`src/rtl/decode_stage_if.sv`:
```
// Handshake and bus bundle between fetch, the decode stage, the register file and writeback.
// The slave modport is the decode stage's view; master is the surrounding pipeline's view.
interface decode_stage_if #(
   parameter int XLEN = 32,
   parameter int AW   = 5
);
   logic            if_valid;
   logic [XLEN-1:0] if_instr;
   logic [XLEN-1:0] if_pc;
   logic            if_ready;
   logic [AW-1:0]   reg_a;
   logic [AW-1:0]   reg_b;
   logic            id_valid;
   logic            id_ready;
   logic [XLEN-1:0] id_pc;
   logic [AW-1:0]   id_rd;
   logic            id_rd_we;
   logic [XLEN-1:0] id_imm;
   logic [2:0]      id_fmt;
   logic [6:0]      id_opcode;
   logic [2:0]      id_funct3;
   logic [6:0]      id_funct7;
   logic            flush;
   logic            wb_valid;
   logic [AW-1:0]   wb_rd;

   modport slave (
      input  if_valid, if_instr, if_pc, id_ready, flush, wb_valid, wb_rd,
      output if_ready, reg_a, reg_b, id_valid, id_pc, id_rd, id_rd_we, id_imm,
             id_fmt, id_opcode, id_funct3, id_funct7
   );

   modport master (
      output if_valid, if_instr, if_pc, id_ready, flush, wb_valid, wb_rd,
      input  if_ready, reg_a, reg_b, id_valid, id_pc, id_rd, id_rd_we, id_imm,
             id_fmt, id_opcode, id_funct3, id_funct7
   );
endinterface

```
`src/rtl/decode_stage.sv`:
```
// RV32I decode stage: format/immediate decode, output pipeline register, register-file
// read addressing and a per-register busy scoreboard interlocking RAW/WAW hazards.
module decode_stage #(
   parameter int XLEN  = 32,
   parameter int NREG  = 32,
   parameter bit SB_EN = 1'b1
) (
   input logic           clk,
   input logic           reset,
   decode_stage_if.slave bus
);
   localparam int AW = $clog2(NREG);

   localparam logic [2:0] FMT_R   = 3'd0;
   localparam logic [2:0] FMT_I   = 3'd1;
   localparam logic [2:0] FMT_S   = 3'd2;
   localparam logic [2:0] FMT_B   = 3'd3;
   localparam logic [2:0] FMT_U   = 3'd4;
   localparam logic [2:0] FMT_J   = 3'd5;
   localparam logic [2:0] FMT_ILL = 3'd7;

   logic [XLEN-1:0] w_instr;
   logic [6:0]      w_opcode;
   logic [AW-1:0]   w_rs1;
   logic [AW-1:0]   w_rs2;
   logic [AW-1:0]   w_rd;
   logic [2:0]      w_fmt;
   logic            w_uses_rs1;
   logic            w_uses_rs2;
   logic            w_has_rd;
   logic            w_rd_we;
   logic [XLEN-1:0] w_imm;
   logic [NREG-1:0] w_busy;
   logic [NREG-1:0] w_busy_nxt;
   logic            w_hazard;
   logic            w_if_ready;
   logic            w_advance;

   logic [NREG-1:0] r_busy;
   logic            r_id_valid;
   logic [XLEN-1:0] r_id_pc;
   logic [AW-1:0]   r_id_rd;
   logic            r_id_rd_we;
   logic [XLEN-1:0] r_id_imm;
   logic [2:0]      r_id_fmt;
   logic [6:0]      r_id_opcode;
   logic [2:0]      r_id_funct3;
   logic [6:0]      r_id_funct7;
   logic [AW-1:0]   r_rs1;
   logic [AW-1:0]   r_rs2;

   assign w_instr  = bus.if_instr;
   assign w_opcode = w_instr[6:0];
   assign w_rs1    = w_instr[19:15];
   assign w_rs2    = w_instr[24:20];
   assign w_rd     = w_instr[11:7];

   always_comb begin
      // NOTE: every output of this block gets a default first, so no opcode path infers a latch.
      w_fmt      = FMT_ILL;
      w_uses_rs1 = 1'b0;
      w_uses_rs2 = 1'b0;
      w_has_rd   = 1'b0;
      w_imm      = '0;
      case (w_opcode)
         7'b0110011: begin
            w_fmt      = FMT_R;
            w_uses_rs1 = 1'b1;
            w_uses_rs2 = 1'b1;
            w_has_rd   = 1'b1;
         end
         7'b0010011, 7'b0000011, 7'b1100111: begin
            w_fmt      = FMT_I;
            w_uses_rs1 = 1'b1;
            w_has_rd   = 1'b1;
            w_imm      = {{(XLEN-12){w_instr[31]}}, w_instr[31:20]};
         end
         7'b0100011: begin
            w_fmt      = FMT_S;
            w_uses_rs1 = 1'b1;
            w_uses_rs2 = 1'b1;
            w_imm      = {{(XLEN-12){w_instr[31]}}, w_instr[31:25], w_instr[11:7]};
         end
         7'b1100011: begin
            w_fmt      = FMT_B;
            w_uses_rs1 = 1'b1;
            w_uses_rs2 = 1'b1;
            w_imm      = {{(XLEN-12){w_instr[31]}}, w_instr[7], w_instr[30:25],
                          w_instr[11:8], 1'b0};
         end
         7'b0110111, 7'b0010111: begin
            w_fmt    = FMT_U;
            w_has_rd = 1'b1;
            w_imm    = {w_instr[31:12], 12'b0};
         end
         7'b1101111: begin
            w_fmt    = FMT_J;
            w_has_rd = 1'b1;
            w_imm    = {{(XLEN-20){w_instr[31]}}, w_instr[19:12], w_instr[20],
                        w_instr[30:21], 1'b0};
         end
         default: ;
      endcase
   end

   assign w_rd_we = w_has_rd & (w_rd != '0);

   // x0 is never busy; hazards see only registered busy bits, so a same-cycle wb does not bypass.
   assign w_busy   = {r_busy[NREG-1:1], 1'b0};
   assign w_hazard = SB_EN & bus.if_valid & ((w_uses_rs1 & w_busy[w_rs1]) |
                                             (w_uses_rs2 & w_busy[w_rs2]) |
                                             (w_rd_we    & w_busy[w_rd]));

   assign w_if_ready = (!r_id_valid | bus.id_ready) & !w_hazard & !bus.flush;
   assign w_advance  = bus.if_valid & w_if_ready;

   // Clears apply first so a set on the same index in the same cycle wins.
   always_comb begin
      w_busy_nxt = r_busy;
      if (bus.wb_valid)
         w_busy_nxt[bus.wb_rd] = 1'b0;
      if (bus.flush && r_id_valid && r_id_rd_we)
         w_busy_nxt[r_id_rd] = 1'b0;
      if (w_advance && w_rd_we)
         w_busy_nxt[w_rd] = 1'b1;
      w_busy_nxt[0] = 1'b0;
   end

   always_ff @(posedge clk or negedge reset) begin
      if (!reset) begin
         // NOTE: the busy array is a flop scoreboard, not a RAM; it must clear on reset or a stale bit stalls issue forever.
         r_busy      <= '0;
         r_id_valid  <= 1'b0;
         r_id_pc     <= '0;
         r_id_rd     <= '0;
         r_id_rd_we  <= 1'b0;
         r_id_imm    <= '0;
         r_id_fmt    <= '0;
         r_id_opcode <= '0;
         r_id_funct3 <= '0;
         r_id_funct7 <= '0;
         r_rs1       <= '0;
         r_rs2       <= '0;
      end else begin
         // NOTE: non-blocking assignments make every register here sample pre-edge values.
         r_busy <= w_busy_nxt;
         if (bus.flush) begin
            r_id_valid <= 1'b0;
         end else if (w_advance) begin
            r_id_valid  <= 1'b1;
            r_id_pc     <= bus.if_pc;
            r_id_rd     <= w_rd;
            r_id_rd_we  <= w_rd_we;
            r_id_imm    <= w_imm;
            r_id_fmt    <= w_fmt;
            r_id_opcode <= w_opcode;
            r_id_funct3 <= w_instr[14:12];
            r_id_funct7 <= w_instr[31:25];
            r_rs1       <= w_rs1;
            r_rs2       <= w_rs2;
         end else if (bus.id_ready) begin
            r_id_valid <= 1'b0;
         end
      end
   end

   assign bus.if_ready  = w_if_ready;
   assign bus.reg_a     = w_advance ? w_rs1 : r_rs1;
   assign bus.reg_b     = w_advance ? w_rs2 : r_rs2;
   assign bus.id_valid  = r_id_valid;
   assign bus.id_pc     = r_id_pc;
   assign bus.id_rd     = r_id_rd;
   assign bus.id_rd_we  = r_id_rd_we;
   assign bus.id_imm    = r_id_imm;
   assign bus.id_fmt    = r_id_fmt;
   assign bus.id_opcode = r_id_opcode;
   assign bus.id_funct3 = r_id_funct3;
   assign bus.id_funct7 = r_id_funct7;
endmodule
```
`src/flat_wrapper.sv`:
```
// flat-port wrapper written by rule: the top's interface ports become plain ports
module decode_stage_flat 
#(
   parameter int XLEN  = 32,
   parameter int NREG  = 32,
   parameter bit SB_EN = 1'b1
)
  (clk, reset, bus_if_valid, bus_if_instr, bus_if_pc, bus_id_ready, bus_flush, bus_wb_valid, bus_wb_rd, bus_if_ready, bus_reg_a, bus_reg_b, bus_id_valid, bus_id_pc, bus_id_rd, bus_id_rd_we, bus_id_imm, bus_id_fmt, bus_id_opcode, bus_id_funct3, bus_id_funct7);
  decode_stage_if #(.XLEN(XLEN)) bus_i ();
  input logic clk;
  input logic reset;
  input wire logic [$bits(bus_i.if_valid)-1:0] bus_if_valid;
  input wire logic [$bits(bus_i.if_instr)-1:0] bus_if_instr;
  input wire logic [$bits(bus_i.if_pc)-1:0] bus_if_pc;
  input wire logic [$bits(bus_i.id_ready)-1:0] bus_id_ready;
  input wire logic [$bits(bus_i.flush)-1:0] bus_flush;
  input wire logic [$bits(bus_i.wb_valid)-1:0] bus_wb_valid;
  input wire logic [$bits(bus_i.wb_rd)-1:0] bus_wb_rd;
  output wire logic [$bits(bus_i.if_ready)-1:0] bus_if_ready;
  output wire logic [$bits(bus_i.reg_a)-1:0] bus_reg_a;
  output wire logic [$bits(bus_i.reg_b)-1:0] bus_reg_b;
  output wire logic [$bits(bus_i.id_valid)-1:0] bus_id_valid;
  output wire logic [$bits(bus_i.id_pc)-1:0] bus_id_pc;
  output wire logic [$bits(bus_i.id_rd)-1:0] bus_id_rd;
  output wire logic [$bits(bus_i.id_rd_we)-1:0] bus_id_rd_we;
  output wire logic [$bits(bus_i.id_imm)-1:0] bus_id_imm;
  output wire logic [$bits(bus_i.id_fmt)-1:0] bus_id_fmt;
  output wire logic [$bits(bus_i.id_opcode)-1:0] bus_id_opcode;
  output wire logic [$bits(bus_i.id_funct3)-1:0] bus_id_funct3;
  output wire logic [$bits(bus_i.id_funct7)-1:0] bus_id_funct7;
  assign bus_i.if_valid = bus_if_valid;
  assign bus_i.if_instr = bus_if_instr;
  assign bus_i.if_pc = bus_if_pc;
  assign bus_i.id_ready = bus_id_ready;
  assign bus_i.flush = bus_flush;
  assign bus_i.wb_valid = bus_wb_valid;
  assign bus_i.wb_rd = bus_wb_rd;
  assign bus_if_ready = bus_i.if_ready;
  assign bus_reg_a = bus_i.reg_a;
  assign bus_reg_b = bus_i.reg_b;
  assign bus_id_valid = bus_i.id_valid;
  assign bus_id_pc = bus_i.id_pc;
  assign bus_id_rd = bus_i.id_rd;
  assign bus_id_rd_we = bus_i.id_rd_we;
  assign bus_id_imm = bus_i.id_imm;
  assign bus_id_fmt = bus_i.id_fmt;
  assign bus_id_opcode = bus_i.id_opcode;
  assign bus_id_funct3 = bus_i.id_funct3;
  assign bus_id_funct7 = bus_i.id_funct7;
  decode_stage #(.XLEN(XLEN), .NREG(NREG), .SB_EN(SB_EN)) u_core (.clk(clk), .reset(reset), .bus(bus_i));
endmodule
```
`config.mk`:
```
export PLATFORM = asap7
export DESIGN_NAME = decode_stage_flat
export DESIGN_NICKNAME = d
export VERILOG_FILES = /design/src/rtl/decode_stage_if.sv /design/src/rtl/decode_stage.sv /design/src/flat_wrapper.sv
export SDC_FILE = /design/constraint.sdc
export NUM_CORES = 1
export LEC_CHECK = 0
export BUFFER_PORTS_ARGS = -buffer_cell BUFx4_ASAP7_75t_R
export CAP_MARGIN = 20
export CORE_MARGIN = 0.75
export CORE_UTILIZATION = 57
export CORNER = TC
export CTS_CLUSTER_DIAMETER = 25
export DETAILED_ROUTE_END_ITERATION = 6
export PLACE_DENSITY_LB_ADDON = 0.05
export SLEW_MARGIN = 30
export SYNTH_ARGS = -nofsm -noshare
export SYNTH_HDL_FRONTEND = slang
export SYNTH_SLANG_ARGS = --single-unit
```
`constraint.sdc`:
```
# times in ps, capacitances in fF
create_clock -name clk -period 669 [get_ports clk]
set_input_delay 133.8 -clock clk [delete_from_list [all_inputs] [get_ports clk]]
set_output_delay 133.8 -clock clk [all_outputs]
set_load 2 [all_outputs]
```
==> results of run 1 <==
-- worst max-delay path: stages --
cell,delay [ps]
BUFx4,35
INVx1,27
OA211x2,44
OR3x1,30
AO33x2,42
OA211x2,33
AO211x2,45
BUFx6f,42
OAI21x1,25
OA21x2,26
BUFx4,24
-- layout by cell type, fill, tap and decap left out, types with 6 or more instances in the layout --
master and n:
AO21x1 25, NOR2x1 7, BUFx4 177, OA21x2 113, AND2x2 8, AND3x1 39, DFFASRHQNx1 132, AO221x1 30
OR3x1 111, BUFx3 11, NAND2x1 60, OA211x2 40, BUFx10 17, INVx1 140, TIEHIx1 132, OAI21x1 59
AND4x1 6, OR5x1 8
-- cells in the mapped netlist, types with 8 or more instances --
| cell | count |
|---|---|
| AND3x1 | 39 |
| OA21x2 | 113 |
| INVx1 | 140 |
| OAI21x1 | 59 |
| OA211x2 | 40 |
| OR5x1 | 8 |
| AND2x2 | 8 |
| DFFASRHQNx1 | 132 |
| NAND2x1 | 60 |
| OR3x1 | 111 |
| AO21x1 | 25 |
| BUFx2 | 46 |
| AO221x1 | 30 |
-- metal layers --
layer,part of all wire,vias up,GRT usage
M1,-,3430,-
M2,0.33,5057,0.3189
M3,0.49,815,0.2675
M4,0.13,133,0.03719
M5,0.041,0,0.04187
M6,0,0,0
M7,0,-,0
-- registers in the layout (all words and copies together), names as in the netlist, 3 cells and up --
register / cells
u_core.r_rs2: 5
u_core.bus.id_funct3: 3
u_core.bus.id_rd: 5
u_core.r_busy: 31
u_core.r_rs1: 5
u_core.bus.id_funct7: 7
u_core.bus.id_imm: 32
u_core.bus.id_opcode: 7
u_core.bus.id_pc: 32
u_core.bus.id_fmt: 3
-- metrics by stage --
stage / setup slack [ps] / util
after floorplan: 94.01 / -
after global placement: 24.89 / 0.6936
after detailed placement: 18.52 / 0.6936
after CTS: 16.55 / 0.7218
after global routing: 3.607 / 0.7257
final: 11.61 / 0.7257
-- worst paths after layout --
check / start / endpoint / slack, ps / cells after the start
worst min-delay path: reset / u_core.bus.id_pc[18] / 52 / 1
worst min register to register: u_core.bus.id_imm[10] / u_core.bus.id_imm[10] / 56 / 1
max in group asynchronous: reset / u_core.bus.id_imm[26] / 440 / 4
min in group clk: u_core.bus.id_imm[10] / u_core.bus.id_imm[10] / 56 / 1
worst max-delay path: bus_if_instr[20] / bus_reg_b[4] / 12 / 11
worst max register to register: u_core.r_busy[23] / u_core.bus.id_rd[2] / 168 / 9
-- cells by family (layout without fill, tap and decap cells) --
| kind of cell | count (synthesis) | in the layout | share of synthesized area |
|---|---|---|---|
| simple gates | 245 | 245 | 0.1893 |
| flops | 132 | 132 | 0.4339 |
| buf+inv | 200 | 363 | 0.09635 |
| other cells | 1 | 132 | 0.0003793 |
| compound gates | 285 | 285 | 0.2801 |
-- area by class of cell --
type	instances	area, um^2
clock buffers	18	3.572
clock inverters	14	2.056
fillers	1101	54.70
inverters	140	6.124
multi-input cells	530	54.12
flip-flops and latches	132	50.04
well taps	104	3.033
tie cells	132	5.774
repair buffers	191	19.97
-- report_power, final --
part | total (W) | leakage (nW) | switching, W | internal, W
sequential | 0.000305 | 23.8 | 0.0000379 | 0.000267
clock | 0.000233 | 7.12 | 0.000110 | 0.000123
combinational | 0.000273 | 75.2 | 0.000129 | 0.000144
==> impl_metrics.tcl, run 1 <==
set metrics [dict create \
    fin_nets 1219 \
    synth_top_area_cell "DFFASRHQNx1" \
    cts_root_buf "BUFx4" \
    place_area_um2 138.3 \
    routedWlPerCell_um 2.165 \
    hp-class "primary input to asynchronous set/reset pin" \
    crit_fanout 38 \
    ys_types 29 \
    netlist_area_um2 115.3 \
    p_total_w 0.0008122 \
    start_kind "primary input" \
    clk_latency_ps 86 \
    overflow 0 \
    numCtsBuffers 17 \
    hpwl_um 2008 \
    slew_viol_final 0 \
    place_congestion 0.5721 \
    die_h_um 15.72 \
    pin_count 177 \
    first_iter_violations 335 \
    wl_m2_um 910 \
    max_clock_freq_ghz 1.521 \
    arrival_ps 524 \
    fin_worst_skew_ps 6.482 \
    rsz0062_at_grt "false" \
    n_antenna_cell 0 \
    avgSynthCellArea_um2 0.1336 \
    p_per_area_nw_per_um2 5614 \
    hold_buffers 0 \
    fp-row-count 52 \
    synth_warnings 1 \
    drive_gt1_frac 0.3371 \
    cts_sinks 132 \
    hold_ws_ps 51.70 \
    syn_to_final_growth_pct 25.48 \
    min_period_ps 657.4 \
    routed-via-count 9435 \
    globalRouteTotalUtil 0.1349 \
    drt-pass1-iter-count 4 \
    die_w_um 15.72 \
    clk_path_buf_depth 2 \
    critical_path_class "primary input to primary output" \
    outcome "finished, final reports clean" \
    yosysTopAreaCellShare 0.4339 \
    cap_violations 0 \
    ys_seq_area_frac 0.4339 \
    design_area_um2 144.7 \
    max_slew_margin 0.5242 \
    wirelength_um 2730 \
    postCtsSetupBuffers 0 \
    final_hold_viol_count 0 \
    grt_max_degree 91 \
    coreArea_um2 199.4 \
    path_clk_slew_ps 18 \
    cts_tree "built" \
    synth_ff_type "DFFASRHQNx1" \
    vdd_ir_drop_max_v 0.002251 \
    async_flop_share 1.000 \
    routed-wl-m3_um 1340 \
    syn_inst 863 \
    die_area_um2 247.2 \
    avgViaCountPerCell 7.482 \
    required_ps 535 \
    start_util 0.5783 \
    ys_top_cells_by_area "DFFASRHQNx1 43%, OA21x2 10%, OR3x1 8.4%" \
    grt_pass1_wl_um 4249 \
    cts_resized 0 \
    setup_violations 0 \
    htree_levels 4 \
    worst_slew_pin_slew_ps 152.3 \
    p_leak_nw 106.1 \
    ys_ff_latch 132 \
    endpoint_kind "primary output" \
    dp.cells 1227 \
    route.m4.wl_um 368 \
    drc 0 \
    tns_ps 0 \
    instances_no_fill 1261 \
    grt_pass1_vias 8377 \
    antenna_left 0 \
    post-route-period-util 0.9826 \
    port_buffers 176 \
]
No activity file was read; power rests on OpenSTA's default activity.
==> run 2: changes to the inputs <==
==> constraint.sdc (replaced) <==
# times in ps, capacitances in fF
create_clock -name clk -period 700 [get_ports clk]
set_input_delay 140 -clock clk [delete_from_list [all_inputs] [get_ports clk]]
set_output_delay 140 -clock clk [all_outputs]
set_load 2 [all_outputs]
==> impl_metrics.tcl, run 2 (same netlist as run 1, synthesis figures left out) <==
set metrics [dict create \
    htree_levels 4 \
    outcome "finished, final reports clean" \
    p_per_area_nw_per_um2 5435 \
    place_congestion 0.5786 \
    post-route-period-util 0.9464 \
    fin_nets 1214 \
    critical_path_class "primary input to primary output" \
    switching_share 0.3325 \
    hp-class "register to register" \
    power.share.clock 0.293 \
    grt_max_degree 92 \
    globalRouteTotalUtil 0.1363 \
    overflow 0 \
    coreArea_um2 199.4 \
    power_frac_comb 0.333 \
    timing.final.ws_setup_ps 37.49 \
    clk_path_buf_depth 2 \
    worst_slew_pin_slew_ps 193.5 \
    mostFrequentLayoutCells "177 x BUFx4, 140 x INVx1, 132 x DFFASRHQNx1, 132 x TIEHIx1, 113 x OA21x2" \
    vdd_ir_drop_max_v 0.001742 \
    avgViaCountPerCell 7.521 \
    n_antenna_cell 0 \
    wirelength_um 2719 \
    path_clk_slew_ps 16 \
    rsz0062_at_grt "false" \
    dp.cells 1224 \
    endpoint_kind "primary output" \
    drive_gt1_frac 0.3342 \
    arrival_ps 523 \
    hold_buffers 0 \
    tns_ps 0 \
    preCtsSetupSlack_ps 41.37 \
    die_w_um 15.72 \
    min_period_ps 662.5 \
    cts_sinks 132 \
    grt_pass1_vias 8488 \
    start_kind "primary input" \
    syn_to_final_growth_pct 24.36 \
    die_area_um2 247.2 \
    numCtsBuffers 17 \
    max_clock_freq_ghz 1.509 \
    first_iter_violations 262 \
    die_h_um 15.72 \
    max_slew_margin 0.3952 \
    crit_fanout 27 \
    cap_violations 0 \
    slew_viol_final 0 \
    pin_count 177 \
    antenna_left 0 \
    final_hold_viol_count 0 \
    cts_root_buf "BUFx4" \
    cts_tree "built" \
    setup_violations 0 \
    fin_worst_skew_ps 5.304 \
    hpwl_um 2020 \
    hold_ws_ps 55.90 \
    drt-pass1-iter-count 4 \
    fp-row-count 52 \
    postCtsSetupBuffers 0 \
    r2r_slack_ps 200 \
    routed-via-count 9447 \
    drc 0 \
    port_buffers 176 \
    p_switching_w 0.0002592 \
    internal_power_w 0.0005202 \
    cts_resized 0 \
    p_seq_frac 0.374 \
    routedWlPerCell_um 2.165 \
    p_leak_nw 104.7 \
    clk_latency_ps 85 \
    instances_no_fill 1256 \
    start_util 0.5783 \
    grt_pass1_wl_um 4305 \
    final_common_cell "BUFx4" \
    required_ps 560 \
]
==> run 2: cell count changes in the layout (fill, tap and decap cells not counted), sizes merged <==
cell,delta
BUF,-2
CKINVDC,-2
INV,-1
==> run 2: metal layers <==
| layer | part of all wire | wire length (um) | GRT usage | up-vias |
|---|---|---|---|---|
| M1 | - | - | - | 3420 |
| M2 | 0.34 | 917 | 0.3222 | 5063 |
| M3 | 0.49 | 1345 | 0.2715 | 836 |
| M4 | 0.13 | 360 | 0.03960 | 128 |
| M5 | 0.035 | 95 | 0.03837 | 0 |
| M6 | 0 | 0 | 0 | 0 |
| M7 | 0 | 0 | 0 | - |
==> run 2: layout make-up <==
class                           count  area (um^2)
Sequential cell                   132        50.04
Timing Repair Buffer              186        18.95
Multi-Input combinational cell    530        54.12
Tap cell                          104        3.033
Tie cell                          132        5.774
Fill cell                        1077        55.99
Clock inverter                     11        1.312
Inverter                          140        6.124
Clock buffer                       21        4.053
==> run 2: path summary, 6_finish.rpt <==
| check | start | to | depth (start not counted) |
|---|---|---|---|
| worst max-delay path | bus_if_instr[20] | bus_reg_b[0] | 11 |
| worst min-delay path | u_core.bus.id_imm[9] | u_core.bus.id_imm[9] | 1 |
| worst max register to register | u_core.r_busy[25] | u_core.r_busy[16] | 9 |
| worst min register to register | u_core.bus.id_imm[9] | u_core.bus.id_imm[9] | 1 |
| max in group asynchronous | reset | u_core.bus.id_fmt[2] | 2 |
| min in group asynchronous | reset | u_core.bus.id_pc[19] | 1 |
==> run 2: worst max-delay path, cell delays in order <==
cell and delay [ps]:
BUFx4 36, INVx1 26, OA211x2 44, OR3x1 29, AO33x2 41, OA211x2 32
AO211x2 48, BUFx6f 43, OAI21x1 22, OA21x2 27, BUFx4 25
==> run 2: per-stage QoR <==
step                        util  power [W]  instance area [um^2]
after global placement    0.6923  0.0005514                 138.0
after detailed placement  0.6923  0.0005539                 138.0
final                     0.7192  0.0007794                 143.4
after floorplan                -  0.0004640                 121.0
after global routing      0.7192  0.0008022                 143.4
after CTS                 0.7192  0.0007792                 143.4
==> run 2: power by group through the flow <==
| stage | clock (W) | combinational (W) | sequential, W |
|---|---|---|---|
| 2_1_floorplan | 0 | 0.000176 | 0.000288 |
| 5_1_grt | 0.000236 | 0.000272 | 0.000294 |
| 6_report | 0.000228 | 0.000260 | 0.000292 |
| 4_1_cts | 0.000229 | 0.000260 | 0.000291 |
| 3_5_place_dp | 0 | 0.000259 | 0.000295 |
| 3_3_place_gp | 0 | 0.000257 | 0.000294 |
